`config.mk`:
```
export PLATFORM = ihp-sg13g2
export DESIGN_NAME = multicycle_controller
export DESIGN_NICKNAME = d
export VERILOG_FILES = /design/src/rtl/multicycle_controller.sv
export SDC_FILE = /design/constraint.sdc
export NUM_CORES = 1
export LEC_CHECK = 0
export ABC_CLOCK_PERIOD_IN_PS = 2300
export CORE_MARGIN = 30
export CORE_UTILIZATION = 40
export CTS_BUF_LIST = sg13g2_buf_8
export DETAILED_ROUTE_END_ITERATION = 10
export DONT_BUFFER_PORTS = 1
export PLACE_DENSITY = 0.61
export SYNTH_ARGS = -nofsm -noshare
export SYNTH_HDL_FRONTEND = slang
export SYNTH_SLANG_ARGS = --single-unit
```
`constraint.sdc`:
```
create_clock -name clock_i -period 2.3 [get_ports clock_i]
set_clock_uncertainty 0.05 [all_clocks]
set_input_delay 0.345 -clock clock_i [delete_from_list [all_inputs] [get_ports clock_i]]
set_output_delay 0.345 -clock clock_i [all_outputs]
set_load 0.005 [all_outputs]
```
`src/rtl/multicycle_controller.sv`:
```
// multicycle_controller
// Main control FSM of the multicycle RISC-V core. Sequences fetch, decode,
// execute, memory and writeback over several clocks and drives the shared
// datapath (single ALU, unified memory port, register file).
//
// Ports:
//   clock_i, reset_n_i        clock (rising edge), async active-low reset
//   opcode_i[6:0]             instruction register bits [6:0], held from DECODE on
//   zero_i                    ALU zero flag (branch decision)
//   mem_ready_i               memory finished the current request this cycle
//   mem_req_o, adr_src_o      memory request, address select (0 PC, 1 ALU)
//   mem_write_o               store strobe
//   IR_write_o, PC_write_o    instruction register / PC load strobes
//   reg_write_o               register file write strobe
//   result_src_o[1:0]         00 ALUOut, 01 data, 10 ALU result
//   ALU_src_a_o[1:0]          00 PC, 01 oldPC, 10 rs1
//   ALU_src_b_o[1:0]          00 rs2, 01 imm, 10 const 4
//   ALU_op_o[1:0]             00 add, 01 sub, 11 decode by funct
//   imm_src_o[1:0]            immediate format, combinational from opcode
//   illegal_o                 sticky illegal-opcode flag
//   retired_o[COUNT_W-1:0]    retired-instruction count (wraps)
module multicycle_controller #(
    parameter int COUNT_W = 32
) (
    input  logic               clock_i,
    input  logic               reset_n_i,
    input  logic [6:0]         opcode_i,
    input  logic               zero_i,
    input  logic               mem_ready_i,
    output logic               mem_req_o,
    output logic               adr_src_o,
    output logic               mem_write_o,
    output logic               IR_write_o,
    output logic               PC_write_o,
    output logic               reg_write_o,
    output logic [1:0]         result_src_o,
    output logic [1:0]         ALU_src_a_o,
    output logic [1:0]         ALU_src_b_o,
    output logic [1:0]         ALU_op_o,
    output logic [1:0]         imm_src_o,
    output logic               illegal_o,
    output logic [COUNT_W-1:0] retired_o
);

    localparam logic [6:0] OP_LW   = 7'b0000011;
    localparam logic [6:0] OP_SW   = 7'b0100011;
    localparam logic [6:0] OP_R    = 7'b0110011;
    localparam logic [6:0] OP_I    = 7'b0010011;
    localparam logic [6:0] OP_JAL  = 7'b1101111;
    localparam logic [6:0] OP_BEQ  = 7'b1100011;

    typedef enum logic [3:0] {
        S_START, S_FETCH, S_DECODE, S_MEMADR, S_MEMREAD, S_MEMWB, S_MEMWRITE,
        S_EXECUTER, S_EXECUTEI, S_ALUWB, S_BEQ, S_JAL, S_HALT
    } state_e;

    state_e             state_q, state_d;
    logic               armed_q, armed_d;
    logic               illegal_q, illegal_d;
    logic [COUNT_W-1:0] retired_q, retired_d;
    logic               retire;

    // START idles one extra cycle after reset release, so the first FETCH
    // lands on the second rising edge; armed_q marks that cycle as spent.
    always_ff @(posedge clock_i or negedge reset_n_i) begin
        if (!reset_n_i) begin
            state_q   <= S_START;
            armed_q   <= 1'b0;
            illegal_q <= 1'b0;
            retired_q <= '0;
        end else begin
            state_q   <= state_d;
            armed_q   <= armed_d;
            illegal_q <= illegal_d;
            retired_q <= retired_d;
        end
    end

    always_comb begin
        state_d      = state_q;
        armed_d      = 1'b1;
        retire       = 1'b0;
        mem_req_o    = 1'b0;
        adr_src_o    = 1'b0;
        mem_write_o  = 1'b0;
        IR_write_o   = 1'b0;
        PC_write_o   = 1'b0;
        reg_write_o  = 1'b0;
        result_src_o = 2'b00;
        ALU_src_a_o  = 2'b00;
        ALU_src_b_o  = 2'b00;
        ALU_op_o     = 2'b00;
        unique case (state_q)
            S_START: if (armed_q) state_d = S_FETCH;
            S_FETCH: begin
                mem_req_o    = 1'b1;
                ALU_src_b_o  = 2'b10;
                result_src_o = 2'b10;
                IR_write_o   = mem_ready_i;
                PC_write_o   = mem_ready_i;
                if (mem_ready_i) state_d = S_DECODE;
            end
            S_DECODE: begin
                ALU_src_a_o = 2'b01;
                ALU_src_b_o = 2'b01;
                unique case (opcode_i)
                    OP_LW, OP_SW: state_d = S_MEMADR;
                    OP_R:         state_d = S_EXECUTER;
                    OP_I:         state_d = S_EXECUTEI;
                    OP_JAL:       state_d = S_JAL;
                    OP_BEQ:       state_d = S_BEQ;
                    default:      state_d = S_HALT;
                endcase
            end
            S_MEMADR: begin
                ALU_src_a_o = 2'b10;
                ALU_src_b_o = 2'b01;
                state_d     = (opcode_i == OP_LW) ? S_MEMREAD : S_MEMWRITE;
            end
            S_MEMREAD: begin
                mem_req_o = 1'b1;
                adr_src_o = 1'b1;
                if (mem_ready_i) state_d = S_MEMWB;
            end
            S_MEMWB: begin
                result_src_o = 2'b01;
                reg_write_o  = 1'b1;
                retire       = 1'b1;
                state_d      = S_FETCH;
            end
            S_MEMWRITE: begin
                mem_req_o   = 1'b1;
                adr_src_o   = 1'b1;
                mem_write_o = 1'b1;
                if (mem_ready_i) begin
                    retire  = 1'b1;
                    state_d = S_FETCH;
                end
            end
            S_EXECUTER: begin
                ALU_src_a_o = 2'b10;
                ALU_op_o    = 2'b11;
                state_d     = S_ALUWB;
            end
            S_EXECUTEI: begin
                ALU_src_a_o = 2'b10;
                ALU_src_b_o = 2'b01;
                ALU_op_o    = 2'b11;
                state_d     = S_ALUWB;
            end
            S_ALUWB: begin
                reg_write_o = 1'b1;
                retire      = 1'b1;
                state_d     = S_FETCH;
            end
            S_JAL: begin
                ALU_src_a_o = 2'b01;
                ALU_src_b_o = 2'b10;
                PC_write_o  = 1'b1;
                state_d     = S_ALUWB;
            end
            S_BEQ: begin
                ALU_src_a_o = 2'b10;
                ALU_op_o    = 2'b01;
                PC_write_o  = zero_i;
                retire      = 1'b1;
                state_d     = S_FETCH;
            end
            S_HALT:  state_d = S_HALT;
            default: state_d = S_START;
        endcase
        illegal_d = illegal_q | (state_d == S_HALT);
        retired_d = retired_q + {{(COUNT_W-1){1'b0}}, retire};
    end

    always_comb begin
        unique case (opcode_i)
            OP_SW:   imm_src_o = 2'b01;
            OP_BEQ:  imm_src_o = 2'b10;
            OP_JAL:  imm_src_o = 2'b11;
            default: imm_src_o = 2'b00;
        endcase
    end

    assign illegal_o = illegal_q;
    assign retired_o = retired_q;

endmodule

```
`ihp-sg13g2_excerpts/config.mk`:
```
# From ihp-sg13g2/config.mk (excerpt)
# The design's config.mk overrides what is set with ?=.
export DONT_USE_CELLS += \
sg13g2_lgcp_1 \
sg13g2_sighold \
sg13g2_slgcp_1 \
sg13g2_dfrbp_2
export IO_PLACER_V ?= Metal2
export IO_PLACER_H ?= Metal3
export MIN_ROUTING_LAYER    ?= Metal2
export MAX_ROUTING_LAYER    ?= Metal5
```
`ihp-sg13g2_excerpts/tech.lef`:
```
# From ihp-sg13g2/lef/sg13g2_tech.lef (excerpt)
LAYER Metal2
  TYPE ROUTING ;
  DIRECTION VERTICAL ;
  PITCH 0.48 ;
  WIDTH 0.20 ;
END Metal2
LAYER Metal3
  TYPE ROUTING ;
  DIRECTION HORIZONTAL ;
  PITCH 0.42 ;
  WIDTH 0.20 ;
END Metal3
LAYER Metal4
  TYPE ROUTING ;
  DIRECTION VERTICAL ;
  PITCH 0.48 ;
  WIDTH 0.20 ;
END Metal4
LAYER Metal5
  TYPE ROUTING ;
  DIRECTION HORIZONTAL ;
  PITCH 0.42 ;
  WIDTH 0.20 ;
END Metal5
# From ihp-sg13g2/lef/sg13g2_stdcell.lef (excerpt)
SITE CoreSite
  CLASS CORE ;
  SIZE 0.48 BY 3.78 ;
END CoreSite
```
`ihp-sg13g2_excerpts/setRC.tcl`:
```
# From ihp-sg13g2/setRC.tcl (excerpt)
# kohm/um and pF/um, for estimates until the routed wires are extracted.
set_layer_rc -layer Metal2 -resistance 2.53519E-03 -capacitance 1.69121E-04
set_layer_rc -layer Metal3 -resistance 1.54329E-03 -capacitance 1.82832E-04
set_layer_rc -layer Metal4 -resistance 6.31424E-04 -capacitance 1.66454E-04
set_layer_rc -layer Metal5 -resistance 6.84051E-04 -capacitance 8.57431E-05
set_wire_rc -signal -resistance 2.07259E-03 -capacitance 1.73072E-04
set_wire_rc -clock -resistance 2.48603E-03 -capacitance 1.44812E-04
```
`ihp-sg13g2_excerpts/cells.lib`:
```
/* An excerpt, not the whole library; the values are those that the flow read. Cells: for some kinds
   of gate, the type with the most instances after synthesis of the first run. It also covers part
   of the worst setup path after layout of the first run. Some of that path's arcs have their delay
   table, with only the index points near the path's slews and loads. Of an arc's conditions, only
   those that set its delay on the path are kept. Further tables are examples, with their first few
   index points only. Everything else is left out. */
/* ihp-sg13g2/lib/sg13g2_stdcell_typ_1p20V_25C.lib */
library (sg13g2_stdcell_typ_1p20V_25C) {
  delay_model : table_lookup;
  capacitive_load_unit (1,pf);
  leakage_power_unit : "1pW";
  time_unit : "1ns";
  voltage_unit : "1V";
  nom_temperature : 25;
  nom_voltage : 1.2;
  operating_conditions (sg13g2_stdcell_typ_1p20V_25C) {
    process : 1;
    temperature : 25;
    voltage : 1.2;
  }
  power_lut_template (POWER_7x7ds1) {
    variable_1 : input_transition_time;
    variable_2 : total_output_net_capacitance;
  }
  lu_table_template (TIMING_DELAY_7x7ds1) {
    variable_1 : input_net_transition;
    variable_2 : total_output_net_capacitance;
  }
  power_lut_template (passive_POWER_7x1ds1) {
    variable_1 : input_transition_time;
  }
  cell (sg13g2_a21oi_1) {
    area : 9.072;
    pin (Y) {
      direction : "output";
      function : "!((A1*A2)+B1)";
      max_capacitance : 0.3;
      timing () {
        related_pin : "A1";
        timing_sense : negative_unate;
        timing_type : combinational;
        cell_fall (TIMING_DELAY_7x7ds1) {
          index_1 ("0.0966, 0.174");
          index_2 ("0.001, 0.0234");
          values ( \
            "0.0686326, 0.176287", \
            "0.0868663, 0.213236" \
          );
        }
      }
    }
    pin (A1) {
      direction : "input";
      capacitance : 0.00301392;
    }
    pin (A2) {
      direction : "input";
      capacitance : 0.00304949;
    }
    pin (B1) {
      direction : "input";
      capacitance : 0.00287829;
    }
  }
  cell (sg13g2_a22oi_1) {
    area : 10.8486;
    pin (Y) {
      direction : "output";
      function : "!((A1*A2)+(B1*B2))";
      max_capacitance : 0.3;
      timing () {
        related_pin : "B2";
        timing_sense : negative_unate;
        timing_type : combinational;
        when : "(A1 * !A2)";
        cell_rise (TIMING_DELAY_7x7ds1) {
          index_1 ("0.0186, 0.0966");
          index_2 ("0.0234, 0.039, 0.0648");
          values ( \
            "0.181292, 0.271338, 0.41983", \
            "0.216653, 0.307048, 0.455959" \
          );
        }
      }
    }
    pin (A1) {
      direction : "input";
      capacitance : 0.00310361;
    }
    pin (A2) {
      direction : "input";
      capacitance : 0.00309569;
    }
    pin (B1) {
      direction : "input";
      capacitance : 0.00303787;
    }
    pin (B2) {
      direction : "input";
      capacitance : 0.00301539;
    }
  }
  cell (sg13g2_buf_1) {
    area : 7.2576;
    pin (X) {
      direction : "output";
      function : "A";
      max_capacitance : 0.3;
      timing () {
        related_pin : "A";
        timing_sense : positive_unate;
        timing_type : combinational;
        cell_rise (TIMING_DELAY_7x7ds1) {
          index_1 ("0.0186, 0.0966, 0.174, 0.3294, 0.6408, 1.263");
          index_2 ("0.001, 0.0234, 0.039");
          values ( \
            "0.0497009, 0.115315, 0.158891", \
            "0.0829743, 0.149228, 0.192875", \
            "0.103788, 0.170779, 0.214343", \
            "0.132908, 0.202704, 0.246186", \
            "0.172056, 0.249008, 0.292117", \
            "0.224761, 0.315172, 0.358203" \
          );
        }
      }
    }
    pin (A) {
      direction : "input";
      capacitance : 0.00226339;
    }
  }
  cell (sg13g2_dfrbpq_1) {
    area : 48.9888;
    cell_leakage_power : 510.516;
    pin (Q) {
      direction : "output";
      function : "IQ";
      max_capacitance : 0.3;
      timing () {
        related_pin : "CLK";
        timing_sense : non_unate;
        timing_type : rising_edge;
        cell_rise (TIMING_DELAY_7x7ds1) {
          index_1 ("0.0186, 0.0966");
          index_2 ("0.001, 0.0234, 0.039");
          values ( \
            "0.156312, 0.221556, 0.264872", \
            "0.193883, 0.259702, 0.303134" \
          );
        }
      }
    }
    pin (CLK) {
      direction : "input";
      capacitance : 0.00276968;
      internal_power () {
        rise_power (passive_POWER_7x1ds1) {
          index_1 ("0.0186, 0.0966, 0.174");
          values ( \
            "0.0110468, 0.0106605, 0.0106869" \
          );
        }
      }
    }
    pin (D) {
      direction : "input";
      capacitance : 0.00141962;
    }
    pin (RESET_B) {
      direction : "input";
      capacitance : 0.00508666;
    }
    ff (IQ,IQN) {
      clear : "RESET_B'";
      clocked_on : "CLK";
      next_state : "D";
    }
  }
  cell (sg13g2_nand2_1) {
    area : 7.2576;
    cell_leakage_power : 81.2456;
    pin (Y) {
      direction : "output";
      function : "!(A*B)";
      max_capacitance : 0.3;
    }
    pin (A) {
      direction : "input";
      capacitance : 0.00288593;
    }
    pin (B) {
      direction : "input";
      capacitance : 0.00297812;
    }
  }
  cell (sg13g2_nand2b_1) {
    area : 9.072;
    pin (Y) {
      direction : "output";
      function : "!(!A_N*B)";
      max_capacitance : 0.3;
      timing () {
        related_pin : "A_N";
        timing_sense : positive_unate;
        timing_type : combinational;
        cell_rise (TIMING_DELAY_7x7ds1) {
          index_1 ("0.0966, 0.174, 0.3294");
          index_2 ("0.001, 0.0234, 0.039, 0.0648");
          values ( \
            "0.0854411, 0.151485, 0.195193, 0.267197", \
            "0.106475, 0.173123, 0.216762, 0.288729", \
            "0.136113, 0.205001, 0.248552, 0.320037" \
          );
        }
      }
    }
    pin (A_N) {
      direction : "input";
      capacitance : 0.00224218;
    }
    pin (B) {
      direction : "input";
      capacitance : 0.00302537;
    }
  }
  cell (sg13g2_xnor2_1) {
    area : 14.5152;
    pin (Y) {
      direction : "output";
      function : "!(A^B)";
      max_capacitance : 0.3;
      timing () {
        related_pin : "B";
        timing_sense : positive_unate;
        timing_type : combinational;
        when : "A";
        cell_rise (TIMING_DELAY_7x7ds1) {
          index_1 ("0.0186, 0.0966");
          index_2 ("0.001, 0.0234, 0.039");
          values ( \
            "0.0680719, 0.134896, 0.177704", \
            "0.100331, 0.168662, 0.211868" \
          );
        }
      }
    }
    pin (A) {
      direction : "input";
      capacitance : 0.00562179;
    }
    pin (B) {
      direction : "input";
      capacitance : 0.00508831;
    }
  }
  cell (sg13g2_xor2_1) {
    area : 14.5152;
    cell_leakage_power : 184.817;
    pin (X) {
      direction : "output";
      function : "(A^B)";
      max_capacitance : 0.3;
      internal_power () {
        related_pin : "B";
        rise_power (POWER_7x7ds1) {
          index_1 ("0.0186, 0.0966");
          index_2 ("0.001, 0.0234");
          values ( \
            "0.00742155, 0.00698425", \
            "0.00669373, 0.00663575" \
          );
        }
      }
    }
    pin (A) {
      direction : "input";
      capacitance : 0.00574527;
    }
    pin (B) {
      direction : "input";
      capacitance : 0.00513561;
    }
  }
}
```
The excerpt's cells in the synthesized netlist of the first run.
Instances and area: dfrbpq_1 (count 38, area of all instances 1861.6 um^2); xor2_1 (count 20, area of all instances 290.3 um^2); nand2_1 (count 17, area of all instances 123.4 um^2); xnor2_1 (count 14, area of all instances 203.2 um^2); nand2b_1 (count 8, area of all instances 72.6 um^2); a21oi_1 (count 7, area of all instances 63.5 um^2); a22oi_1 (count 4, area of all instances 43.4 um^2); buf_1 (count 3, area of all instances 21.8 um^2); types not in the excerpt (23) (count 115, area of all instances 1251.9 um^2); all cells (count 226, area of all instances 3931.7 um^2).

Worst setup path after layout of the first run, arc by arc. With extracted wires. A load is pins plus wire; the timer also models wire resistance, so a delay can differ from the table's value at that load.

Path kind: register -> register. Clock arrival at the launching flip-flop: 0.1642 ns.

Arcs: dfrbpq_1 (arc CLK->Q, edges rise->rise, input wire delay 0.0000 ns, input transition 0.0250 ns, load capacitance 0.0142 pF, arc delay 0.1976 ns); buf_1 (arc A->X, edges rise->rise, input wire delay 0.0000 ns, input transition 0.0659 ns, load capacitance 0.0346 pF, arc delay 0.1668 ns); nand2b_1 (arc A_N->Y, edges rise->rise, input wire delay 0.0002 ns, input transition 0.1464 ns, load capacitance 0.0249 pF, arc delay 0.1696 ns); a21oi_1 (arc A1->Y, edges rise->fall, input wire delay 0.0002 ns, input transition 0.1166 ns, load capacitance 0.0041 pF, arc delay 0.0889 ns); a22oi_1 (arc B2->Y, edges fall->rise, input wire delay 0.0000 ns, input transition 0.0597 ns, load capacitance 0.0365 pF, arc delay 0.2752 ns); buf_1 (arc A->X, edges rise->rise, input wire delay 0.0008 ns, input transition 0.3304 ns, load capacitance 0.0331 pF, arc delay 0.2297 ns); buf_1 (arc A->X, edges rise->rise, input wire delay 0.0006 ns, input transition 0.1420 ns, load capacitance 0.0282 pF, arc delay 0.1750 ns); nand2b_1 (arc A_N->Y, edges rise->rise, input wire delay 0.0003 ns, input transition 0.1212 ns, load capacitance 0.0063 pF, arc delay 0.1076 ns); xnor2_1 (arc B->Y, edges rise->rise, input wire delay 0.0001 ns, input transition 0.0519 ns, load capacitance 0.0027 pF, arc delay 0.0869 ns).

Arrival: 1.6638 ns. Data required time: 2.2908 ns. Path slack: 0.6270 ns.

==> summary.txt, run 1 <==
CP Capture Type -> flip-flop
gr ovfl total -> 0
worst r2r dst -> retired_o[8]
unrepaired setup endpoints after global routing -> false
FF-to-FF setup slack -> 0.63 ns
Longest Clk Path Bufs -> 2
setup TNS -> 0 ns
synth top area cells -> dfrbpq_1 (47%), xor2_1 (7.4%), nor4_2 (6.1%)
Slew Viols, Final -> 0
core box area -> 9720 um^2
Reg area -> 1860 um^2
post-CTS sizing -> 0
GRT Util Overall -> 0.0390
# nets final -> 250
CP startpoint -> state_q[1]
Hold Buf Count CTS -> 0
CTS H-tree lvls -> 3
Detail Route Antenna Nets -> 0
vias in the first global route -> 1611
Mapped Avg Cell Area -> 17.4 um^2
DP Cell Count -> 228
initial core utilization -> 0.405
slew margin rel. -> 0.848
CTS Buf Count -> 9
diode count -> 0
max frequency -> 598 MHz
most frequent cell after synthesis -> dfrbpq_1
R2R depth -> 8
Hold Fails Final Rpt -> 0
static leakage -> 369 nW
post-synthesis register bit count -> 38
wire length per cell -> 30.1 um
mapped cell area -> 3930 um^2
number of max-cap violations -> 0
I/O pins -> 60
Tapcells -> 0
share of layout cells above drive strength 1 -> 0.0879
WP data arrival -> 1.66 ns
port bufs -> 0
TritonCTS clock tree -> built
final std cells w/o fill -> 239
fillers -> 595
Worst-Skew Late Latency -> 0.17 ns
Die Height -> 159 um
share of the synthesized area in the top cell type -> 0.473
Post-DP Area -> 3870 um^2
Critical Path Start Type -> flip-flop
Worst Path Required -> 2.29 ns
root buf cell -> buf_8
post-synthesis cell count -> 226
Routed WL -> 7.19 mm
Die ar. -> 25300 um^2
Detail Placement HPWL -> 5.75 mm
min-delay worst type -> in -> async
Post-synth top cells -> dfrbpq_1 (38), xor2_1 (20), nand2_1 (17)
status -> finished, final reports clean
overall power -> 1.82 mW
# setup viols final -> 0
Yosys cell types -> 31
Post-CTS Setup Bufs -> 0
max-fanout violation count -> 0
via count -> 1566
Design Area, Final -> 4090 um^2
min Tclk post-route -> 1.67 ns
leading area contributor after synthesis -> dfrbpq_1
site row count -> 26
Synth Warn # -> 1
first-pass GRT wire length -> 11.1 mm
critical path class -> reg -> reg
syn nets -> 237
drt initial violations -> 89
reg-to-reg startpoint -> state_q[1]
Pwr per Cell Area -> 444 nW/um^2
worst vdd ir -> 3.78 mV
critical path fanouts, max -> 8
TritonRoute pass-1 iters -> 4
Final Cycle Share -> 0.727
Tightest Pin Transition -> 0.382 ns
multi-input logic area -> 1850 um^2
sequential share of the synthesized area -> 0.473
Primary FF master, synth -> dfrbpq_1
Sink Count -> 38
DRC -> 0
clock slew at reported path FFs -> 0.03 ns
initial antenna violation count -> 0
area delta synth->final -> 4.06%
Die W -> 159 um
largest net degree at the start of global routing -> 39
global placement routability congestion -> 0.516
Vias/cell -> 6.55
[registers in the layout (all words and copies together) (netlist names)]
| signal | count |
|---|---|
| armed_q | 1 |
| illegal_o | 1 |
| retired_o | 32 |
| state_q | 4 |
[critical path, cell delays in order, from the launching register on]
cell and delay [ns]:
dfrbpq_1 0.20, buf_1 0.17, nand2b_1 0.17, a21oi_1 0.09
a22oi_1 0.28, buf_1 0.23, buf_1 0.18, nand2b_1 0.11
xnor2_1 0.09
[final cells by class]
cell class                 count  share of cell area
timing repair buffer          12              0.0217
clock buffer                   9              0.0519
sequential                    38               0.455
tie                            1             0.00177
clock inverter                 2             0.00266
multi-input combinational    165               0.451
inverter                      12              0.0160
[routing by layer]
metal | GRT usage | vias to the layer above | routed length (um)
Metal1 | - | 836 | -
Metal2 | 0.0967 | 720 | 3990
Metal3 | 0.0630 | 10 | 3180
Metal4 | 0 | 0 | 31
Metal5 | 0 | - | 0
[power by group]
group	internal (mW)	switching, mW
registers	0.983	0.0617
clock network	0.289	0.166
logic	0.130	0.187
total	1.40	0.414
[metrics by stage]
stage / hold WS [ns] / util / worst slack (ns)
finish: 0.229 / 0.421 / 0.627
global route: 0.236 / 0.421 / 0.391
CTS: 0.242 / 0.421 / 0.589
detailed placement: 0.247 / 0.398 / 0.604
global placement: 0.246 / 0.398 / 0.659
floorplan: 0.213 / - / 1.04
[cells by family (layout without fill, tap and decap cells)]
family | Yosys count | after routing | synth area share
AO/OA/AOI/OAI | 23 | 23 | 0.0581
flip-flops | 38 | 38 | 0.473
AND/OR/NAND/NOR | 107 | 107 | 0.281
XOR/XNOR | 34 | 34 | 0.126
buffers and inverters | 22 | 35 | 0.0554
other | 1 | 1 | 0.00185
multiplexers | 1 | 1 | 0.00461
[worst max-delay path by stage]
stage	end	slack (ns)	depth (start not counted)
floorplan	retired_o[27]	1.04	7
global placement	retired_o[30]	0.66	7
detailed placement	retired_o[14]	0.60	7
CTS	retired_o[14]	0.59	7
global route	retired_o[14]	0.39	7
finish	retired_o[8]	0.63	8
[cells in the final DEF, fill, tap and decap left out]
cell type	n
dfrbpq_1	38
xor2_1	20
nand2_1	17
nor2_1	16
inv_1	14
xnor2_1	14
nor4_2	11
buf_1	11
nor3_1	10
nand3_1	10
o21ai_1	9
buf_8	9
nand2b_1	8
nand4_1	8
a21oi_1	7
nor4_1	6
or2_1	5
and2_1	5
nand3b_1	4
a22oi_1	4
nor2b_1	4
a21o_1	2
or4_1	1
and4_1	1
mux2_1	1
a221oi_1	1
and3_1	1
tiehi	1
buf_2	1
Power figures use the tool's default switching activity.
==> run 2, diff against run 1 <==
--- a/config.mk
+++ b/config.mk
@@ -5,7 +5,7 @@
 export SDC_FILE = /design/constraint.sdc
 export NUM_CORES = 1
 export LEC_CHECK = 0
-export ABC_CLOCK_PERIOD_IN_PS = 2300
+export ABC_CLOCK_PERIOD_IN_PS = 1600
 export CORE_MARGIN = 30
 export CORE_UTILIZATION = 40
 export CTS_BUF_LIST = sg13g2_buf_8
==> constraint.sdc (replaced) <==
create_clock -name clock_i -period 1.6 [get_ports clock_i]
set_clock_uncertainty 0.05 [all_clocks]
set_input_delay 0.24 -clock clock_i [delete_from_list [all_inputs] [get_ports clock_i]]
set_output_delay 0.24 -clock clock_i [all_outputs]
set_load 0.005 [all_outputs]
==> run 2 against run 1 <==
Effect of this change: via count rose by 0.57%; core utilization grew 0.63 points; combinational power is 59% higher; largest cell class unchanged; highest routed layer unchanged.
==> summary.txt, run 2 (synthesis results as in run 1) <==
TritonCTS clock tree -> built
routed wl Metal4 -> 24 um (-23%)
core box area -> 9720 um^2 (unchanged)
CTS H-tree lvls -> 3 (unchanged)
I/O pins -> 60 (unchanged)
critical path fanouts, max -> 5 (-3)
# setup viols final -> 0 (unchanged)
worst vdd ir -> 3.72 mV (-1.5%)
post-CTS sizing -> 0 (unchanged)
global placement routability congestion -> 0.519 (+0.58%)
gr ovfl total -> 0 (unchanged)
max-fanout violation count -> 0 (unchanged)
largest net degree at the start of global routing -> 39 (unchanged)
CP Capture Type -> flip-flop
switch share -> 0.231 (+0.00334)
Routed WL -> 7.32 mm (+1.8%)
root buf cell -> buf_8
Seq pwr share -> 0.561 (-0.014)
first-pass GRT wire length -> 11.4 mm (+3.2%)
Final Cycle Share -> 0.895 (+0.168)
Pwr per Cell Area -> 636 nW/um^2 (+43%)
status -> finished, final reports clean
number of max-cap violations -> 0 (unchanged)
pre-CTS worst setup slack -> 0.0950 ns (-0.509 ns)
Detail Route Antenna Nets -> 0 (unchanged)
max FFs per register -> 32 (unchanged)
crit-path max cell delay -> 0.23 ns (-0.05 ns)
Vias/cell -> 6.40 (-2.3%)
gr busiest metal -> Metal2
Design Area, Final -> 4150 um^2 (+1.5%)
initial core utilization -> 0.405 (unchanged)
vias in the first global route -> 1638 (+1.7%)
Post-DP Area -> 3930 um^2 (+1.5%)
Post-CTS Setup Bufs -> 0 (unchanged)
slew margin rel. -> 0.904 (+0.0563)
clock slew at reported path FFs -> 0.03 ns (about the same)
via count -> 1575 (+0.57%)
internal power -> 2.03 mW (+45%)
area delta synth->final -> 5.63%
GRT Util Overall -> 0.0403 (+0.00130)
worst path buffer plus inverter count -> 1 (-2)
final worst setup slack -> 0.168 ns (-0.459 ns)
CP Cell Sequence -> nand4_1, nor4_2, a22oi_1, buf_1, nor4_1, xor2_1
CP top delay family -> simple AND/OR/NAND/NOR gates
static leakage -> 367 nW (-0.58%)
CTS Buf Count -> 9 (unchanged)
critical path class -> reg -> reg
TritonRoute pass-1 iters -> 4 (unchanged)
drt initial violations -> 82 (-7.9%)
Die W -> 159 um (unchanged)
site row count -> 26 (unchanged)
Longest Clk Path Bufs -> 2 (unchanged)
Metal2 Resource Use GR -> 0.0995 (+0.00280)
Clk pwr share -> 0.249 (about the same)
WL Metal3 -> 3.23 mm (+1.6%)
Worst-Skew Late Latency -> 0.17 ns (about the same)
Detail Placement HPWL -> 5.85 mm (+1.8%)
wire length per cell -> 29.8 um (-1.1%)
port bufs -> 0 (unchanged)
Net Switching -> 0.611 mW (+47%)
diode count -> 0 (unchanged)
unrepaired setup endpoints after global routing -> false
most frequent cells in the layout -> dfrbpq_1 (38), xor2_1 (20), buf_1 (17)
end-of-flow core utilization -> 0.427 (+0.00635)
DRC -> 0 (unchanged)
Metal4 Usage GRT -> 0 (unchanged)
Hold Buf Count CTS -> 0 (unchanged)
Metal2 Wirelength -> 4.07 mm (+2.1%)
min Tclk post-route -> 1.43 ns (-0.241 ns)
Die ar. -> 25300 um^2 (unchanged)
Tapcells -> 0 (unchanged)
Sink Count -> 38 (unchanged)
Worst Path Required -> 1.59 ns (-0.70 ns)
Critical Path Start Type -> flip-flop
WP data arrival -> 1.42 ns (-0.24 ns)
Hold Fails Final Rpt -> 0 (unchanged)
Gate power share -> 0.190 (+0.015)
share of layout cells above drive strength 1 -> 0.0935 (+0.00563)
max frequency -> 698 MHz (+17%)
setup TNS -> 0 ns (unchanged)
Slew Viols, Final -> 0 (unchanged)
leading cell type in the layout, fill and taps excluded -> dfrbpq_1
min-delay worst type -> in -> async
Tightest Pin Transition -> 0.241 ns (-0.141 ns)
Die Height -> 159 um (unchanged)
Slowest cell on crit path -> nand4_1
# nets final -> 257 (+2.8%)
Metal3 Track Usage GR -> 0.0654 (+0.00244)
initial antenna violation count -> 0 (unchanged)
## run 2: final timing paths
| path | start | end | slack [ns] | cells past startpoint |
|---|---|---|---|---|
| setup reg to reg | retired_o[4] | retired_o[22] | 0.17 | 6 |
| hold / removal | reset_n_i | retired_o[18] | 0.12 | 0 |
| max in group asynchronous | reset_n_i | state_q[0] | 1.35 | 0 |
| hold reg to reg | retired_o[31] | retired_o[31] | 0.24 | 1 |
| min in group clock_i | opcode_i[1] | state_q[0] | 0.22 | 3 |
| setup / recovery | retired_o[4] | retired_o[22] | 0.17 | 6 |
## run 2: per-layer routing
metal,share of wire,vias to the layer above
Metal4,0.0033,0
Metal5,0,-
Metal2,0.56,715
Metal1,-,854
Metal3,0.44,6
## run 2: area by class of cell
| class | count | area, um^2 |
|---|---|---|
| fill | 580 | 5560 |
| clock inverter | 2 | 10.9 |
| multi-input combinational | 165 | 1850 |
| timing repair buffer | 19 | 147 |
| inverter | 12 | 65.3 |
| clock buffer | 9 | 212 |
| tie | 1 | 7.26 |
| sequential | 38 | 1860 |
## run 2: through the flow
step / instances / hold slack, ns / total power, mW
floorplan: 226 / 0.213 / 1.86
global placement: 235 / 0.245 / 2.00
detailed placement: 235 / 0.245 / 2.00
CTS: 246 / 0.128 / 2.67
global route: 246 / 0.124 / 2.78
finish: 246 / 0.122 / 2.64
## run 2: power groups by stage
stage	logic (mW)	registers [mW]	clock network, mW
final	0.503	1.48	0.657
after global routing	0.568	1.49	0.724
after CTS	0.509	1.48	0.679
after detailed placement	0.507	1.49	0
after global placement	0.506	1.49	0
after floorplan	0.385	1.47	0
## run 2: worst register-to-register path: stages (launching register included)
cell and delay, ns:
dfrbpq_1 0.21, nand4_1 0.23, nor4_2 0.17, a22oi_1 0.17, buf_1 0.15, nor4_1 0.19
xor2_1 0.14
==> run 3, diff against run 2 <==
--- a/config.mk
+++ b/config.mk
@@ -7,11 +7,11 @@
 export LEC_CHECK = 0
 export ABC_CLOCK_PERIOD_IN_PS = 1600
 export CORE_MARGIN = 30
-export CORE_UTILIZATION = 40
+export CORE_UTILIZATION = 35
 export CTS_BUF_LIST = sg13g2_buf_8
 export DETAILED_ROUTE_END_ITERATION = 10
 export DONT_BUFFER_PORTS = 1
-export PLACE_DENSITY = 0.61
+export PLACE_DENSITY = 0.55
 export SYNTH_ARGS = -nofsm -noshare
 export SYNTH_HDL_FRONTEND = slang
 export SYNTH_SLANG_ARGS = --single-unit
==> run 3 against run 2 <==
Effect of this change: via count rose by 1.8%; global-route usage shrank 0.28 points; wire length increased by 2.4%; non-clock buffer count is 4 higher; die area up 8.8%; maximum frequency increased by 0.50%; cell area up 0.61%; cell count rose by 1.6%.
==> summary.txt, run 3 (synthesis results as in run 1) <==
via count -> 1603 (+1.8%)
Worst Path Required -> 1.60 ns (about the same)
# setup viols final -> 0 (unchanged)
root buf cell -> buf_8
share of layout cells above drive strength 1 -> 0.0880 (-0.00550)
WL Metal3 -> 3.60 mm (+12%)
max-fanout violation count -> 0 (unchanged)
Design Area, Final -> 4180 um^2 (+0.61%)
wire length per cell -> 30.0 um (+0.73%)
final std cells w/o fill -> 250 (+1.6%)
TritonRoute pass-1 iters -> 4 (unchanged)
Die Height -> 166 um (+4.3%)
CP Capture Type -> flip-flop
Routed WL -> 7.49 mm (+2.4%)
first-pass GRT wire length -> 11.5 mm (+0.57%)
Critical Path Start Type -> flip-flop
Pwr per Cell Area -> 634 nW/um^2 (-0.22%)
setup TNS -> 0 ns (unchanged)
Longest Clk Path Bufs -> 2 (unchanged)
unrepaired setup endpoints after global routing -> false
CTS H-tree lvls -> 3 (unchanged)
diode count -> 0 (unchanged)
R2R depth -> 7 (+1)
Metal2 Wirelength -> 3.86 mm (-5.0%)
CP Cell Sequence -> nand2_1, nor2_1, nand4_1, buf_1, buf_2, nor4_2, xor2_1
DP Cell Count -> 239 (+1.7%)
Final Cycle Share -> 0.890 (-0.00445)
worst vdd ir -> 10.0 mV (+170%)
FF-to-FF setup slack -> 0.18 ns (about the same)
Tapcells -> 0 (unchanged)
GRT Util Overall -> 0.0375 (-0.00283)
critical path class -> reg -> reg
DRC -> 0 (unchanged)
Slew Viols, Final -> 0 (unchanged)
number of max-cap violations -> 0 (unchanged)
internal power -> 2.04 mW (+0.33%)
I/O pins -> 60 (unchanged)
CP top delay family -> simple AND/OR/NAND/NOR gates
Detail Placement HPWL -> 6.05 mm (+3.4%)
Vias/cell -> 6.41 (+0.15%)
Hold Fails Final Rpt -> 0 (unchanged)
static leakage -> 427 nW (+16%)
port bufs -> 0 (unchanged)
post-CTS sizing -> 0 (unchanged)
Detail Route Antenna Nets -> 0 (unchanged)
gr ovfl total -> 0 (unchanged)
Post-CTS Setup Bufs -> 0 (unchanged)
Die W -> 166 um (+4.3%)
min-delay worst type -> in -> async
routed wl Metal4 -> 25 um (+4.2%)
Worst-Skew Late Latency -> 0.17 ns (about the same)
switch share -> 0.232 (+0.000423)
status -> finished, final reports clean
area delta synth->final -> 6.28%
Hold Buf Count CTS -> 0 (unchanged)
drt initial violations -> 79 (-3.7%)
min Tclk post-route -> 1.42 ns (-0.00713 ns)
Post-DP Area -> 3960 um^2 (+0.74%)
clock slew at reported path FFs -> 0.03 ns (about the same)
global placement routability congestion -> 0.526 (+1.3%)
end-of-flow core utilization -> 0.388 (-0.0397)
WP data arrival -> 1.42 ns (about the same)
Slowest cell on crit path -> dfrbpq_1
# nets final -> 261 (+1.6%)
overall power -> 2.65 mW (+0.39%)
Tightest Pin Transition -> 0.234 ns (-0.00727 ns)
crit-path max cell delay -> 0.22 ns (about the same)
reg-to-reg startpoint -> retired_o[10]
Die ar. -> 27600 um^2 (+8.8%)
TritonCTS clock tree -> built
CTS Buf Count -> 9 (unchanged)
max frequency -> 702 MHz (+0.50%)
Net Switching -> 0.614 mW (+0.57%)
leading cell type in the layout, fill and taps excluded -> dfrbpq_1
worst r2r dst -> retired_o[30]
slew margin rel. -> 0.907 (+0.00290)
Seq pwr share -> 0.553 (-0.008)
Gate power share -> 0.200 (+0.010)
most frequent cells in the layout -> dfrbpq_1 (38), buf_1 (21), xor2_1 (20)
critical path fanouts, max -> 8 (+3)
initial core utilization -> 0.365 (-0.0398)
largest net degree at the start of global routing -> 39 (unchanged)
site row count -> 27 (+3.8%)
core box area -> 10800 um^2 (+11%)
Sink Count -> 38 (unchanged)
Clk pwr share -> 0.247 (-0.002)
worst path buffer plus inverter count -> 2 (+1)
max FFs per register -> 32 (unchanged)
initial antenna violation count -> 0 (unchanged)
vias in the first global route -> 1701 (+3.8%)
-- run 3: changes by cell type in the layout (fill, tap and decap cells not counted) --
cell and change:
buf_1 +4, nand2_1 +1, nand2_2 -1
-- run 3: worst max-delay path by stage --
stage	startpoint	endpoint	cells after the start
2_1_floorplan	retired_o[2]	retired_o[27]	7
3_3_place_gp	retired_o[10]	retired_o[30]	7
4_1_cts	retired_o[10]	retired_o[30]	7
6_report	retired_o[10]	retired_o[30]	7
5_1_grt	retired_o[10]	retired_o[30]	7
3_5_place_dp	retired_o[4]	retired_o[18]	7
-- run 3: metal layers --
layer	vias up	track usage	part of all wire
Metal1	855	-	-
Metal2	740	0.0830	0.52
Metal3	8	0.0682	0.48
Metal4	0	0	0.0033
Metal5	-	0	0
-- run 3: metrics by stage --
stage               hold slack (ns)  setup WS [ns]
finish                        0.121          0.175
detailed placement            0.249          0.173
CTS                           0.132          0.151
global route                  0.124        0.00968
floorplan                     0.213          0.342
global placement              0.246          0.174
-- run 3: cell type report --
class,instances,area (um^2)
clock buffer,9,212
clock inverter,2,10.9
fill,686,6600
inverter,12,65.3
multi-input combinational,165,1850
sequential,38,1860
tie,1,7.26
timing repair buffer,23,176
-- run 3: worst register-to-register path: cells and delay by family, from the launching register on --
family | cells | stage delay (ns)
XOR/XNOR | 1 | 0.13
flip-flops | 1 | 0.22
AND/OR/NAND/NOR | 4 | 0.57
buffers and inverters | 2 | 0.34
-- run 3: power by group through the flow --
stage / logic, mW / clock network [mW] / registers (mW)
6_report: 0.531 / 0.654 / 1.47
5_1_grt: 0.594 / 0.717 / 1.48
4_1_cts: 0.545 / 0.678 / 1.47
3_5_place_dp: 0.541 / 0 / 1.48
3_3_place_gp: 0.538 / 0 / 1.48
2_1_floorplan: 0.385 / 0 / 1.47
